File: src/rtl/uart_rx_if.sv
// uart_rx_if: receive-side handshake bundle between uart_rx and its consumer.
// The parity_err signal exists only when UART_RX_PARITY_EN is defined.
interface uart_rx_if;
  logic [7:0] data_received;
  logic       rx_valid;
  logic       rx_ready;
  logic       frame_err;
  logic       overrun;
  logic       busy;
`ifdef UART_RX_PARITY_EN
  logic       parity_err;
`endif

  // The receiver drives the byte and status; the consumer drives rx_ready.
  modport master (
    output data_received,
    output rx_valid,
    input  rx_ready,
    output frame_err,
    output overrun,
`ifdef UART_RX_PARITY_EN
    output parity_err,
`endif
    output busy
  );

  modport slave (
    input  data_received,
    input  rx_valid,
    output rx_ready,
    input  frame_err,
    input  overrun,
`ifdef UART_RX_PARITY_EN
    input  parity_err,
`endif
    input  busy
  );
endinterface

File: src/rtl/uart_rx.sv
// uart_rx: 8N1 UART receiver with a valid/ready holding register.
// Optional build macro UART_RX_PARITY_EN switches the frame to 8E1 and adds
// the parity_err pulse on the interface.
//
// state      | meaning
// -----------+-----------------------------------------------------------
// S_IDLE     | line idle, waiting for rx_s low
// S_START    | confirming the start bit at its centre (half_bit)
// S_DATA     | sampling 8 data bits LSB first at bit centre
// S_PARITY   | sampling the even-parity bit (UART_RX_PARITY_EN only)
// S_STOP     | sampling the stop bit, delivering the byte if good
// S_WAIT_IDLE| bad stop bit: hold off until the line returns high
module uart_rx #(
  parameter int clk_frequency = 27,
  parameter int baud_rate     = 115_200
) (
  input  logic       i_clk,
  input  logic       i_rst,
  input  logic       i_rx,
  uart_rx_if.master  rx_if
);

  localparam int cycles_per_bit = (clk_frequency * 1_000_000) / baud_rate;
  localparam int half_bit       = cycles_per_bit / 2;
  localparam int CNT_W          = $clog2(cycles_per_bit);

  typedef enum logic [2:0] {
    S_IDLE      = 3'd0,
    S_START     = 3'd1,
    S_DATA      = 3'd2,
    S_PARITY    = 3'd3,
    S_STOP      = 3'd4,
    S_WAIT_IDLE = 3'd5
  } state_t;

  state_t     state_q, state_d;
  logic [CNT_W-1:0] cnt_q, cnt_d;
  logic [2:0] bit_idx_q, bit_idx_d;
  logic [7:0] shift_q, shift_d;
  logic [7:0] data_q, data_d;
  logic       valid_q, valid_d;
  logic       frame_err_q, frame_err_d;
  logic       overrun_q, overrun_d;
  logic       sync1_q, sync1_d;
  logic       rx_s_q, rx_s_d;
`ifdef UART_RX_PARITY_EN
  logic       parity_ok_q, parity_ok_d;
  logic       parity_err_q, parity_err_d;
`endif

  logic half_tick;
  logic bit_tick;
  logic stop_sample;
  logic deliver;
  logic accept;

  // State register plus all datapath flops, synchronous active-high reset.
  always_ff @(posedge i_clk) begin
    if (i_rst) begin
      state_q      <= S_IDLE;
      cnt_q        <= '0;
      bit_idx_q    <= '0;
      shift_q      <= '0;
      data_q       <= '0;
      valid_q      <= 1'b0;
      frame_err_q  <= 1'b0;
      overrun_q    <= 1'b0;
      sync1_q      <= 1'b1;
      rx_s_q       <= 1'b1;
`ifdef UART_RX_PARITY_EN
      parity_ok_q  <= 1'b0;
      parity_err_q <= 1'b0;
`endif
    end else begin
      state_q      <= state_d;
      cnt_q        <= cnt_d;
      bit_idx_q    <= bit_idx_d;
      shift_q      <= shift_d;
      data_q       <= data_d;
      valid_q      <= valid_d;
      frame_err_q  <= frame_err_d;
      overrun_q    <= overrun_d;
      sync1_q      <= sync1_d;
      rx_s_q       <= rx_s_d;
`ifdef UART_RX_PARITY_EN
      parity_ok_q  <= parity_ok_d;
      parity_err_q <= parity_err_d;
`endif
    end
  end

  // Next-state logic; every sampling decision is taken on a counter tick.
  always_comb begin
    state_d = state_q;
    case (state_q)
      S_IDLE:      if (!rx_s_q) state_d = S_START;
      S_START:     if (half_tick) state_d = rx_s_q ? S_IDLE : S_DATA;
`ifdef UART_RX_PARITY_EN
      S_DATA:      if (bit_tick && bit_idx_q == 3'd7) state_d = S_PARITY;
      S_PARITY:    if (bit_tick) state_d = S_STOP;
`else
      S_DATA:      if (bit_tick && bit_idx_q == 3'd7) state_d = S_STOP;
`endif
      S_STOP:      if (bit_tick) state_d = rx_s_q ? S_IDLE : S_WAIT_IDLE;
      S_WAIT_IDLE: if (rx_s_q) state_d = S_IDLE;
      default:     state_d = S_IDLE;
    endcase
  end

  // Output/strobe decode from the current state and counter.
  always_comb begin
    half_tick   = (cnt_q == CNT_W'(half_bit - 1));
    bit_tick    = (cnt_q == CNT_W'(cycles_per_bit - 1));
    stop_sample = (state_q == S_STOP) && bit_tick;
`ifdef UART_RX_PARITY_EN
    deliver     = stop_sample && rx_s_q && parity_ok_q;
`else
    deliver     = stop_sample && rx_s_q;
`endif
    accept      = valid_q && rx_if.rx_ready;
  end

  // Datapath next values: synchronizer, baud counter, shifter, holding register.
  always_comb begin
    sync1_d   = i_rx;
    rx_s_d    = sync1_q;
    bit_idx_d = bit_idx_q;
    shift_d   = shift_q;

    // Counter restarts on every state entry and at the end of each bit period,
    // so consecutive data bits stay centred without leaving S_DATA.
    if (state_d != state_q || bit_tick ||
        state_q == S_IDLE || state_q == S_WAIT_IDLE)
      cnt_d = '0;
    else
      cnt_d = cnt_q + CNT_W'(1);

    if (state_q == S_START && half_tick)
      bit_idx_d = 3'd0;
    if (state_q == S_DATA && bit_tick) begin
      shift_d[bit_idx_q] = rx_s_q;
      bit_idx_d          = bit_idx_q + 3'd1;
    end

`ifdef UART_RX_PARITY_EN
    parity_ok_d  = parity_ok_q;
    parity_err_d = 1'b0;
    if (state_q == S_PARITY && bit_tick) begin
      parity_ok_d  = (rx_s_q == ^shift_q);
      parity_err_d = (rx_s_q != ^shift_q);
    end
`endif

    // A new byte beats a same-cycle acceptance; overrun only if not accepted.
    data_d      = deliver ? shift_q : data_q;
    valid_d     = deliver ? 1'b1 : (accept ? 1'b0 : valid_q);
    overrun_d   = deliver && valid_q && !rx_if.rx_ready;
    frame_err_d = stop_sample && !rx_s_q;
  end

  assign rx_if.data_received = data_q;
  assign rx_if.rx_valid      = valid_q;
  assign rx_if.frame_err     = frame_err_q;
  assign rx_if.overrun       = overrun_q;
  assign rx_if.busy          = (state_q != S_IDLE);
`ifdef UART_RX_PARITY_EN
  assign rx_if.parity_err    = parity_err_q;
`endif

endmodule

File: src/flat_wrapper.sv
// flat-port wrapper written by rule: the top's interface ports become plain ports
module uart_rx_flat 
#(
  parameter int clk_frequency = 27,
  parameter int baud_rate     = 115_200
)
  (i_clk, i_rst, i_rx, rx_if_data_received, rx_if_rx_valid, rx_if_rx_ready, rx_if_frame_err, rx_if_overrun, rx_if_busy);
  uart_rx_if rx_if_i ();
  input  logic i_clk;
  input  logic i_rst;
  input  logic i_rx;
  output wire logic [$bits(rx_if_i.data_received)-1:0] rx_if_data_received;
  output wire logic [$bits(rx_if_i.rx_valid)-1:0] rx_if_rx_valid;
  input wire logic [$bits(rx_if_i.rx_ready)-1:0] rx_if_rx_ready;
  output wire logic [$bits(rx_if_i.frame_err)-1:0] rx_if_frame_err;
  output wire logic [$bits(rx_if_i.overrun)-1:0] rx_if_overrun;
  output wire logic [$bits(rx_if_i.busy)-1:0] rx_if_busy;
  assign rx_if_data_received = rx_if_i.data_received;
  assign rx_if_rx_valid = rx_if_i.rx_valid;
  assign rx_if_i.rx_ready = rx_if_rx_ready;
  assign rx_if_frame_err = rx_if_i.frame_err;
  assign rx_if_overrun = rx_if_i.overrun;
  assign rx_if_busy = rx_if_i.busy;
  uart_rx #(.clk_frequency(clk_frequency), .baud_rate(baud_rate)) u_core (.i_clk(i_clk), .i_rst(i_rst), .i_rx(i_rx), .rx_if(rx_if_i));
endmodule
File: config.mk
export PLATFORM = ihp-sg13g2
export DESIGN_NAME = uart_rx_flat
export DESIGN_NICKNAME = d
export VERILOG_FILES = /design/src/rtl/uart_rx_if.sv /design/src/rtl/uart_rx.sv /design/src/flat_wrapper.sv
export SDC_FILE = /design/constraint.sdc
export NUM_CORES = 1
export LEC_CHECK = 0
export BUFFER_PORTS_ARGS = -buffer_cell sg13g2_buf_2
export CAP_MARGIN = 20
export CORE_MARGIN = 17
export CORE_UTILIZATION = 40
export DETAILED_ROUTE_END_ITERATION = 7
export MAX_ROUTING_LAYER = Metal4
export PLACE_DENSITY = 0.71
export SYNTH_ARGS = -nofsm -noshare
export SYNTH_HDL_FRONTEND = slang
export SYNTH_SLANG_ARGS = --single-unit
File: constraint.sdc
create_clock -name i_clk -period 2.8 [get_ports i_clk]
set_clock_uncertainty 0.05 [all_clocks]
set_input_delay 0.14 -clock i_clk [delete_from_list [all_inputs] [get_ports i_clk]]
set_output_delay 0.14 -clock i_clk [all_outputs]
set_load 0.02 [all_outputs]
## Yosys cells after proc, flatten, opt, wreduce, memory -nomap -nowiden

Index checks and enable logic that the tools add are counted.

- Output and inout port bits: 12
- Input bits: 4
- Register bits: 35

- Add/sub/neg operators: 2
- Magnitude comparators: 2
- Mux-type cells: 15
- Equal/unequal tests: 8
- Reduce and logical (&&, ||, !) cells: 20

Operators with widths:

| kind | number |
|---|---|
| $mux 3 | 8 |
| $pmux 3 s5 | 1 |
| $logic_and 1x1->1 | 10 |
| $eq 3x3->1 const B | 3 |
| $add 8x1->8 const B | 1 |
| $bwmux 8 | 1 |
| $eq 8x7->1 const B | 1 |
| $eq 8x8->1 const B | 1 |
| $lt 3x4->1 const B | 1 |
| $reduce_bool 2->1 | 2 |
| $add 3x1->3 const B | 1 |
| $demux 1 s3 | 1 |
| $eq 3x1->1 const B | 1 |
| $eq 3x2->1 const B | 1 |
| $ge 3x1->1 const B | 1 |
| $logic_not 3->1 | 1 |
| $logic_or 1x1->1 | 3 |
| $mux 1 | 3 |
| $ne 3x3->1 | 1 |
| $reduce_bool 3->1 | 1 |
| $logic_not 1->1 | 2 |
| $mux 2 | 1 |
| $reduce_or 2->1 | 1 |

## Logic depth before layout (Yosys ltp)

Gate-level depths: netlist (run 1).

- Depth after elaboration: 9
- Depth in mapped cells: 6
- Depth with buffers taken out: 5

## Least setup slack after synthesis (run 1)

Ideal clock, no wire load.

- Kind: flip-flop to flip-flop
- Start point: reg u_core.cnt_q[4]
- End point: reg u_core.data_q[7] (netlist: u_core.rx_if.data_received[7])
- Cell stages (with the launch flop): 7
- Arrival: 1.099 ns
- Required time: 2.625 ns
- Path buffers: 1
- Slack: 1.527 ns
- Clock period less this slack: 1.273 ns
- Cell sequence: dfrbpq_1 -> nand3b_1 -> nor3_2 -> nand4_1 -> buf_4 -> mux2_1 -> nor2b_1

- Cells in the longest elaborated chain, start to end: 3

Ends and longest elaborated chain:

| item | line | source |
|---|---|---|
| from (decl) | uart_rx.sv:37 | `logic [CNT_W-1:0] cnt_q, cnt_d;` |
| from (signal assigned) | uart_rx.sv:76 | `cnt_q <= cnt_d;` |
| $eq 8x8->1 | uart_rx.sv:113 | `bit_tick = (cnt_q == CNT_W'(cycles_per_bit - 1));` |
| $logic_and 1x1->1 | uart_rx.sv:114 | `stop_sample = (state_q == S_STOP) && bit_tick;` |
| $logic_and 1x1->1 | uart_rx.sv:118 | `deliver = stop_sample && rx_s_q;` |
| to (signal assigned) | uart_rx.sv:79 | `data_q <= data_d;` |
| to (decl) | uart_rx.sv:40 | `logic [7:0] data_q, data_d;` |

Every way passes these cells.
A chain may end at the register's enable or synchronous reset.

## Worst setup path in the final report (run 1)

- Start point: reg u_core.cnt_q[1]
- End point: reg u_core.data_q[0] (netlist: u_core.rx_if.data_received[0])

Same word-level chain as after synthesis.

==> flow_summary.ini, run 1 <==
[run_status]
status = complete, no violations

[timing]
hold_viol_final = 0
timing.setup.tns_ns = 0
tightestPinTransition_ns = 0.380
slew_violations = 0
fanout_violations = 0
setup_slack_ns = 0.996
setup_viol = 0
setup_repair_after_global_routing_missed_its_margin = no
max_freq_ghz = 0.554
finalCritPeriodShare = 0.644
timing.max_slew.rel_slack = 0.849
final.min_clock_period_ns = 1.80

[clock_network]
post-cts-setup-buffers = 0
worst_skew_pair_later_pin_latency_ns = 0.23
cts_max_level = 3
cts.sinks = 35
clk_transition_reported_paths_ns = 0.04
inserted_clock_buffers = 9
count_of_cells_resized_by_post_cts_repair = 0
cts_tree = built
root_buffer = sg13g2_buf_4
cts_hold_buffers = 0
max-clock-path-buffers = 2

[final_layout]
final_core_util = 0.501
areaGrowthSynthToFinish_pct = 17.3
layout-drive-gt1-share = 0.108
layoutNonFillerInstCount = 232
fill_cells = 439
multi_input_area_um2 = 1290
register_area_um2 = 1710
n_antenna_cell = 0
finish.net_count = 233

[placed_design]
numPortBuffers = 15
number_of_instances_in_the_placed_design = 217
place.gp.congestion = 0.575
detailed_place_hpwl_um = 3480
placement.setup.worst_slack_ns = 1.03

[global_route]
first_pass_grt_wire_length_um = 7540
grt_antenna_before_repair = 0
grt_pass1_vias = 1319
total_global_route_track_usage = 0.0678
grt_remaining_overflow = 0
pin_count_of_the_biggest_net_entering_global_routing = 9

[synth]
synth-seq-cells = 35
yosys-top-cells-count = sg13g2_dfrbpq_1, sg13g2_nor2b_1, sg13g2_nor2_1
cells_after_synthesis = 170
yosys.area_share.simple = 0.248
ys.flop_type = sg13g2_dfrbpq_1
synthDominantAreaCellType = sg13g2_dfrbpq_1
synth-compound-area-share = 0.0485
synthXorXnorAreaFrac = 0.0327
synth_area_per_cell_um2 = 18.3
syn_area_um2 = 3100
synth.area.mux_share = 0.0877
synth_top_cell_area_share = 0.553
synth_comb_area_leader = simple AND/OR/NAND/NOR gates
synth.yosys.seq_area_share = 0.553
synth_most_common_cell = sg13g2_dfrbpq_1
yosysWarningCount = 1
library_cells_used_by_synthesis = 25
yosys-top-cells-area = sg13g2_dfrbpq_1, sg13g2_mux2_1, sg13g2_nor2b_1

[critical_path]
arrival_ns = 1.86
endpoint_of_the_most_critical_register_to_register_path = u_core.rx_if.data_received[0]
register_to_register_setup_slack_ns = 1.0
timing.critical_path.to_type = flop
cp_cell_sequence = nand3b_1, nor3_2, nand4_1, buf_1, mux2_1, nor2b_1
reg2reg_depth = 6
critical_path.max_fanout = 8
required_ns = 2.86
path_buf_inv = 1
critical-path-max-stage-delay_ns = 0.39
timing.critical_path.max_delay_family = simple AND/OR/NAND/NOR gates
critical_path.reg2reg.startpoint = u_core.cnt_q[1]
timing.setup.critical_path_class = flop to flop
critical_path.startpoint_type = flop
cpMaxStageDelayCell = sg13g2_nand4_1

[worst_hold_path]
timing.hold.worst_path_depth = 2
hold_class = primary input to flop
min_delay_worst_endpoint = u_core.shift_q[7]
hold_path_startpoint = i_rst

[floorplanning]
core_area_um2 = 7260
die_area_um2 = 14900
pin_count = 16
die_height_um = 122
die_width_um = 122
rows = 22
num_tap_cells = 0
floorplan.initialDensity = 0.427

[drt]
antenna_left = 0
routed-wl-metal3_um = 1900
dr.first_iter.drc_count = 88
finalWirelength_um = 4530
remaining_drc_errors = 0
post_drt_wl_per_cell_um = 19.5
vias_per_std_cell = 5.40
metal2Wirelength_um = 2570
route.metal4.wl_um = 55
detailroute.via_count = 1252
drt_pass1_iterations = 4

[power_and_ir_drop]
p_sw_mw = 0.134
power.ir.vdd_worst_v = 0.00207
cellLeakagePower_nw = 235
switching_share = 0.143
power_density_nw_per_um2 = 258
internal_power_mw = 0.804
combinationalPowerShare = 0.020
seqPwrFrac = 0.722
pwr-share-clk = 0.258

[flow_run]
drv.max_cap_violation_count = 0
-- worst max-delay path by stage --
| stage | start | endpoint | slack (ns) | cells past startpoint |
|---|---|---|---|---|
| 2_1_floorplan | u_core.cnt_q[4] | u_core.rx_if.data_received[7] | 1.53 | 6 |
| 3_3_place_gp | u_core.cnt_q[4] | u_core.rx_if.data_received[4] | 1.12 | 6 |
| 4_1_cts | u_core.cnt_q[1] | u_core.rx_if.data_received[0] | 1.00 | 6 |
| 6_report | u_core.cnt_q[1] | u_core.rx_if.data_received[0] | 1.0 | 6 |
| 3_5_place_dp | u_core.cnt_q[1] | u_core.rx_if.data_received[0] | 1.03 | 6 |
| 5_1_grt | u_core.cnt_q[1] | u_core.rx_if.data_received[0] | 0.87 | 6 |
-- worst register-to-register path: cells and delay by family (launching register included) --
kind,cells,stage delay [ns]
buffers and inverters,1,0.23
DFF,1,0.22
muxes,1,0.17
and+or+nand+nor,4,1.02
-- cell usage in the layout, fill, tap and decap left out, drive strengths merged --
cell type and instances:
a21o 1, o21ai 5, nand2 7, a221oi 2, tiehi 35, nor4 6, xor2 4, nor2 18
inv 9, nand3 4, dlygate4sd3 1, buf 30, dfrbpq 35, xnor2 3, nand3b 2, or2 3
or3 1, nor3 6, nand4 8, a21oi 7, and2 2, nor2b 19, nand2b 9, mux2 15
-- sequential cells by signal, summed over array words and instances, names as in the netlist --
register,flops
u_core.rx_if.data_received,8
u_core.bit_idx_q,3
u_core.state_q,3
u_core.cnt_q,8
u_core.shift_q,8
u_core.rx_s_q,1
u_core.rx_if.rx_valid,1
u_core.rx_if.frame_err,1
u_core.rx_if.overrun,1
u_core.rx_s_d,1
-- routing by layer --
layer   global-route usage  part of all wire
Metal4                   0             0.012
Metal5                   -                 0
Metal3              0.0701              0.42
Metal2               0.132              0.57
-- logic make-up (layout without fill, tap and decap cells) --
group	after synthesis	after routing
other	1	35
and+or+nand+nor	85	85
xor gates and xnor gates	7	7
DFF	35	35
buffers and inverters	12	40
AOI/OAI and AO/OA	15	15
muxes	15	15
-- through the flow --
stage | instance area, um^2 | hold WS [ns] | power (mW)
3_3_place_gp | 3460 | 0.222 | 0.703
5_1_grt | 3640 | 0.0160 | 0.970
4_1_cts | 3620 | 0.0172 | 0.943
3_5_place_dp | 3460 | 0.231 | 0.703
2_1_floorplan | 3350 | 0.195 | 0.698
6_report | 3640 | 0.0326 | 0.938
-- power groups by stage --
stage | Combinational, mW | Clock, mW | Sequential (mW)
3_5_place_dp | 0.0176 | 0 | 0.685
4_1_cts | 0.0177 | 0.249 | 0.677
6_report | 0.0191 | 0.242 | 0.677
2_1_floorplan | 0.0134 | 0 | 0.684
5_1_grt | 0.0221 | 0.272 | 0.677
3_3_place_gp | 0.0176 | 0 | 0.685
-- cell type report --
type,count,share of cell area
clock buffer,9,0.0359
inverter,4,0.00599
timing repair buffer,22,0.0539
clock inverter,5,0.00748
sequential,35,0.471
multi-input combinational,122,0.356
tie,35,0.0698
No activity file was read; power rests on OpenSTA's default activity.
==> inputs of run 2 (changes only) <==
Settings changed: PLACE_DENSITY 0.71 to 0.73.
Clock period 2.8 ns to 1.6 ns, I/O delays scaled along.
==> run 2 against run 1 <==
Compared with the run above:
- register-to-register slack worse by 0.78 ns
- maximum frequency is 30% higher
- utilization is 0.65 points higher
- sequential power is 74% higher
- largest cell class unchanged
==> flow_summary.ini, run 2 (synthesis gave the netlist of run 1 again) <==
[timing]
max_freq_ghz = 0.723
timing.max_slew.rel_slack = 0.888
timing.setup.tns_ns = 0
final.min_clock_period_ns = 1.38
tightestPinTransition_ns = 0.280
hold_viol_final = 0
fanout_violations = 0
setup_repair_after_global_routing_missed_its_margin = no
hold_ws_ns = 0.233
setup_slack_ns = 0.217
slew_violations = 0
finalCritPeriodShare = 0.864
setup_viol = 0

[power_and_ir_drop]
power_density_nw_per_um2 = 444
cellLeakagePower_nw = 236
power.ir.vdd_worst_v = 0.00244
totalPowerFinal_mw = 1.64

[critical_path]
arrival_ns = 1.42
critical_path.startpoint_type = flop
critical_path.max_fanout = 6
timing.setup.critical_path_class = flop to flop
timing.critical_path.to_type = flop
required_ns = 1.64
critical-path-max-stage-delay_ns = 0.23
cp_cell_sequence = nand3b_1, nor3_2, nand4_1, buf_1, mux2_1, nor2b_1
cpMaxStageDelayCell = sg13g2_nand3b_1

[global_route]
grt_remaining_overflow = 0
total_global_route_track_usage = 0.0638
gr-usage-metal2 = 0.121
grt.metal4_usage = 0
gr-usage-metal3 = 0.0692
grt_pass1_vias = 1256
pin_count_of_the_biggest_net_entering_global_routing = 9
grt-busiest-layer = Metal2
first_pass_grt_wire_length_um = 7400
grt_antenna_before_repair = 0

[floorplanning]
core_area_um2 = 7260
floorplan.initialDensity = 0.427
die_height_um = 122
pin_count = 16
die_area_um2 = 14900
num_tap_cells = 0
rows = 22
die_width_um = 122

[worst_hold_path]
hold_class = flop to flop

[clock_network]
cts.sinks = 35
root_buffer = sg13g2_buf_4
cts_tree = built
inserted_clock_buffers = 9
cts_max_level = 3
max-clock-path-buffers = 2
worst_skew_pair_later_pin_latency_ns = 0.22
clk_transition_reported_paths_ns = 0.04

[placed_design]
dpl-instance-area_um2 = 3480
place.gp.congestion = 0.560
placement.setup.worst_slack_ns = 0.238
numPortBuffers = 15
detailed_place_hpwl_um = 3350
number_of_instances_in_the_placed_design = 219

[drt]
detailroute.via_count = 1188
dr.first_iter.drc_count = 115
remaining_drc_errors = 0
drt_pass1_iterations = 4
vias_per_std_cell = 5.03
post_drt_wl_per_cell_um = 18.8
antenna_left = 0
finalWirelength_um = 4440

[final_layout]
finish.net_count = 237
areaGrowthSynthToFinish_pct = 18.8
layout-drive-gt1-share = 0.106
fill_cells = 423
layout.cells.most_common_list = sg13g2_dfrbpq_1, sg13g2_tiehi, sg13g2_nor2b_1
n_antenna_cell = 0
final_core_util = 0.507
finalInstanceArea_um2 = 3690
layoutNonFillerInstCount = 236

[flow_run]
drv.max_cap_violation_count = 0

[run_status]
status = complete, no violations
[run 2: cell count changes in the layout (fill, tap and decap cells not counted)]
cell and delta:
sg13g2_buf_1 +2, sg13g2_dlygate4sd3_1 +2
[run 2: layout make-up]
cell class	count	area (um^2)	area share
Sequential cell	35	1710	0.465
Timing Repair Buffer	26	243	0.0660
Tie cell	35	254	0.0689
Inverter	4	21.8	0.00591
Clock inverter	5	27.2	0.00739
Multi-Input combinational cell	122	1290	0.351
Clock buffer	9	131	0.0355
[run 2: routing by layer]
| layer | share of wire | wire [um] |
|---|---|---|
| Metal2 | 0.57 | 2550 |
| Metal4 | 0.0090 | 40 |
| Metal3 | 0.42 | 1850 |
| Metal5 | 0 | 0 |
[run 2: timing repair]
action | in CTS | in global routing
hold endpoints to repair | 4 | 0
setup buffers | 0 | 0
gates resized for setup | 0 | 0
hold buffers | 3 | 0
[run 2: worst max-delay path: cells and delay by family, from the launching register on]
family,cells,cell delay (ns)
simple gates,4,0.63
flops,1,0.22
buf+inv,1,0.19
mux,1,0.16
[run 2: worst paths after layout]
check             slack [ns]  cells after the start                            end             from
setup / recovery        0.22                      6  u_core.rx_if.data_received[4]  u_core.cnt_q[4]
hold / removal          0.23                      1                  u_core.rx_s_q    u_core.rx_s_d
setup reg to reg        0.22                      6  u_core.rx_if.data_received[4]  u_core.cnt_q[4]
hold reg to reg         0.23                      1                  u_core.rx_s_q    u_core.rx_s_d
[run 2: where the power goes]
part | switching, mW | internal, mW
combinational | 0.0234 | 0.0126
clock | 0.202 | 0.215
sequential | 0.00325 | 1.18
total | 0.228 | 1.41
==> inputs of run 3 (changes only) <==
Settings changed: CELL_PAD_IN_SITES_DETAIL_PLACEMENT from default to 0, CELL_PAD_IN_SITES_GLOBAL_PLACEMENT from default to 1, PLACE_DENSITY 0.73 to 0.81, SLEW_MARGIN from default to 5.
Clock period 1.6 ns to 1.36 ns, I/O delays scaled along.
==> run 3 against run 2 <==
Compared with the run above:
- die area unchanged
- setup slack got worse by 0.16 ns
- power increased by 18%
- combinational power increased by 19%
- utilization increased by 1.7 points
- largest power group unchanged
- largest cell class unchanged
- critical path depth increased by 1
- via count increased by 9.2%
- sequential power increased by 18%
==> flow_summary.ini, run 3 (synthesis gave the netlist of run 1 again) <==
[timing]
fanout_violations = 0
timing.max_slew.rel_slack = 0.915
tightestPinTransition_ns = 0.213
max_freq_ghz = 0.769
finalCritPeriodShare = 0.956
timing.setup.tns_ns = 0
setup_viol = 0
hold_viol_final = 0
final.min_clock_period_ns = 1.30
slew_violations = 0
setup_slack_ns = 0.0592
setup_repair_after_global_routing_missed_its_margin = yes

[final_layout]
final_core_util = 0.524
mostFrequentLayoutCell = sg13g2_tiehi
finish.net_count = 249
areaGrowthSynthToFinish_pct = 22.7
layout-drive-gt1-share = 0.137
n_antenna_cell = 0
layout.cells.most_common_list = sg13g2_tiehi, sg13g2_dfrbpq_1, sg13g2_nor2b_1, sg13g2_buf_2, sg13g2_nor2_1

[power_and_ir_drop]
power_density_nw_per_um2 = 507
cellLeakagePower_nw = 227
power.ir.vdd_worst_v = 0.00401

[drt]
remaining_drc_errors = 0
detailroute.via_count = 1297
dr.first_iter.drc_count = 113
route.metal4.wl_um = 97
routed-wl-metal3_um = 1960
metal2Wirelength_um = 2420
post_drt_wl_per_cell_um = 18.1
vias_per_std_cell = 5.23
antenna_left = 0
drt_pass1_iterations = 4
finalWirelength_um = 4480

[floorplanning]
num_tap_cells = 0
floorplan.initialDensity = 0.427
core_area_um2 = 7260
die_height_um = 122
pin_count = 16
die_area_um2 = 14900
die_width_um = 122
rows = 22

[critical_path]
cpMaxStageDelayCell = sg13g2_dfrbpq_2
timing.critical_path.to_type = flop
timing.setup.critical_path_class = flop to flop
critical_path.max_fanout = 5
critical_path.startpoint_type = flop
cp_cell_sequence = nand3b_1, buf_1, nor3_2, nand4_1, buf_2, mux2_1, nor2b_1
required_ns = 1.41
critical-path-max-stage-delay_ns = 0.20
arrival_ns = 1.35

[clock_network]
worst_skew_pair_later_pin_latency_ns = 0.22
root_buffer = sg13g2_buf_4
cts.sinks = 35
cts_max_level = 3
inserted_clock_buffers = 9
max-clock-path-buffers = 2
cts_tree = built
clk_transition_reported_paths_ns = 0.04

[global_route]
pin_count_of_the_biggest_net_entering_global_routing = 9
grt_remaining_overflow = 0
first_pass_grt_wire_length_um = 7290
grt_antenna_before_repair = 0
grt_pass1_vias = 1334
total_global_route_track_usage = 0.0641

[flow_run]
drv.max_cap_violation_count = 0

[placed_design]
place.gp.congestion = 0.557
detailed_place_hpwl_um = 3330
numPortBuffers = 15
placement.setup.worst_slack_ns = 0.0295

[worst_hold_path]
hold_class = flop to flop

[run_status]
status = complete, no violations
run 3: cell types whose count changed in the layout (fill, tap and decap cells not counted), sizes merged:
cell	previous run	this run
buf	32	44
run 3: worst max-delay path: cells and delay by family (launching register included):
family / cells / cell delay (ns)
AND/OR/NAND/NOR: 4 / 0.51
buffers and inverters: 2 / 0.26
flip-flops: 1 / 0.20
multiplexers: 1 / 0.15
run 3: per-stage QoR:
stage                     instance area (um^2)  total power [mW]  instances  hold slack [ns]
after floorplan                           3350              1.44        204            0.123
after global placement                    3530              1.45        226            0.182
after detailed placement                  3530              1.45        226            0.185
after CTS                                 3740              1.95        243            0.239
after global routing                      3810              2.00        248            0.250
final                                     3810              1.93        248            0.236
run 3: final timing paths:
check,slack [ns],end,cells past startpoint,from
setup / recovery,0.06,u_core.rx_if.data_received[7],7,u_core.cnt_q[1]
hold / removal,0.24,u_core.rx_s_q,1,u_core.rx_s_d
hold reg to reg,0.24,u_core.rx_s_q,1,u_core.rx_s_d
setup reg to reg,0.06,u_core.rx_if.data_received[7],7,u_core.cnt_q[1]
run 3: layer usage:
layer,part of all wire,global-route usage
Metal2,0.54,0.115
Metal3,0.44,0.0743
Metal4,0.022,0
Metal5,0,-
run 3: cell type report:
type | instances | area [um^2]
Multi-Input combinational cell | 122 | 1320
Clock buffer | 9 | 131
Inverter | 4 | 21.8
Clock inverter | 5 | 27.2
Timing Repair Buffer | 38 | 337
Sequential cell | 35 | 1720
Fill cell | 432 | 3460
Tie cell | 35 | 254
run 3: report_power, final:
group          total [mW]  switching, mW  internal [mW]
clock network       0.493          0.240          0.253
registers            1.39        0.00370           1.39
logic              0.0429         0.0276         0.0153
run 3: timing repair:
item                                    CTS  global route
hold buffers                              3             0
setup buffers                             0             5
endpoints found under the hold margin     4             0
resized for setup                         0             8
endpoints found under the setup margin    0            25
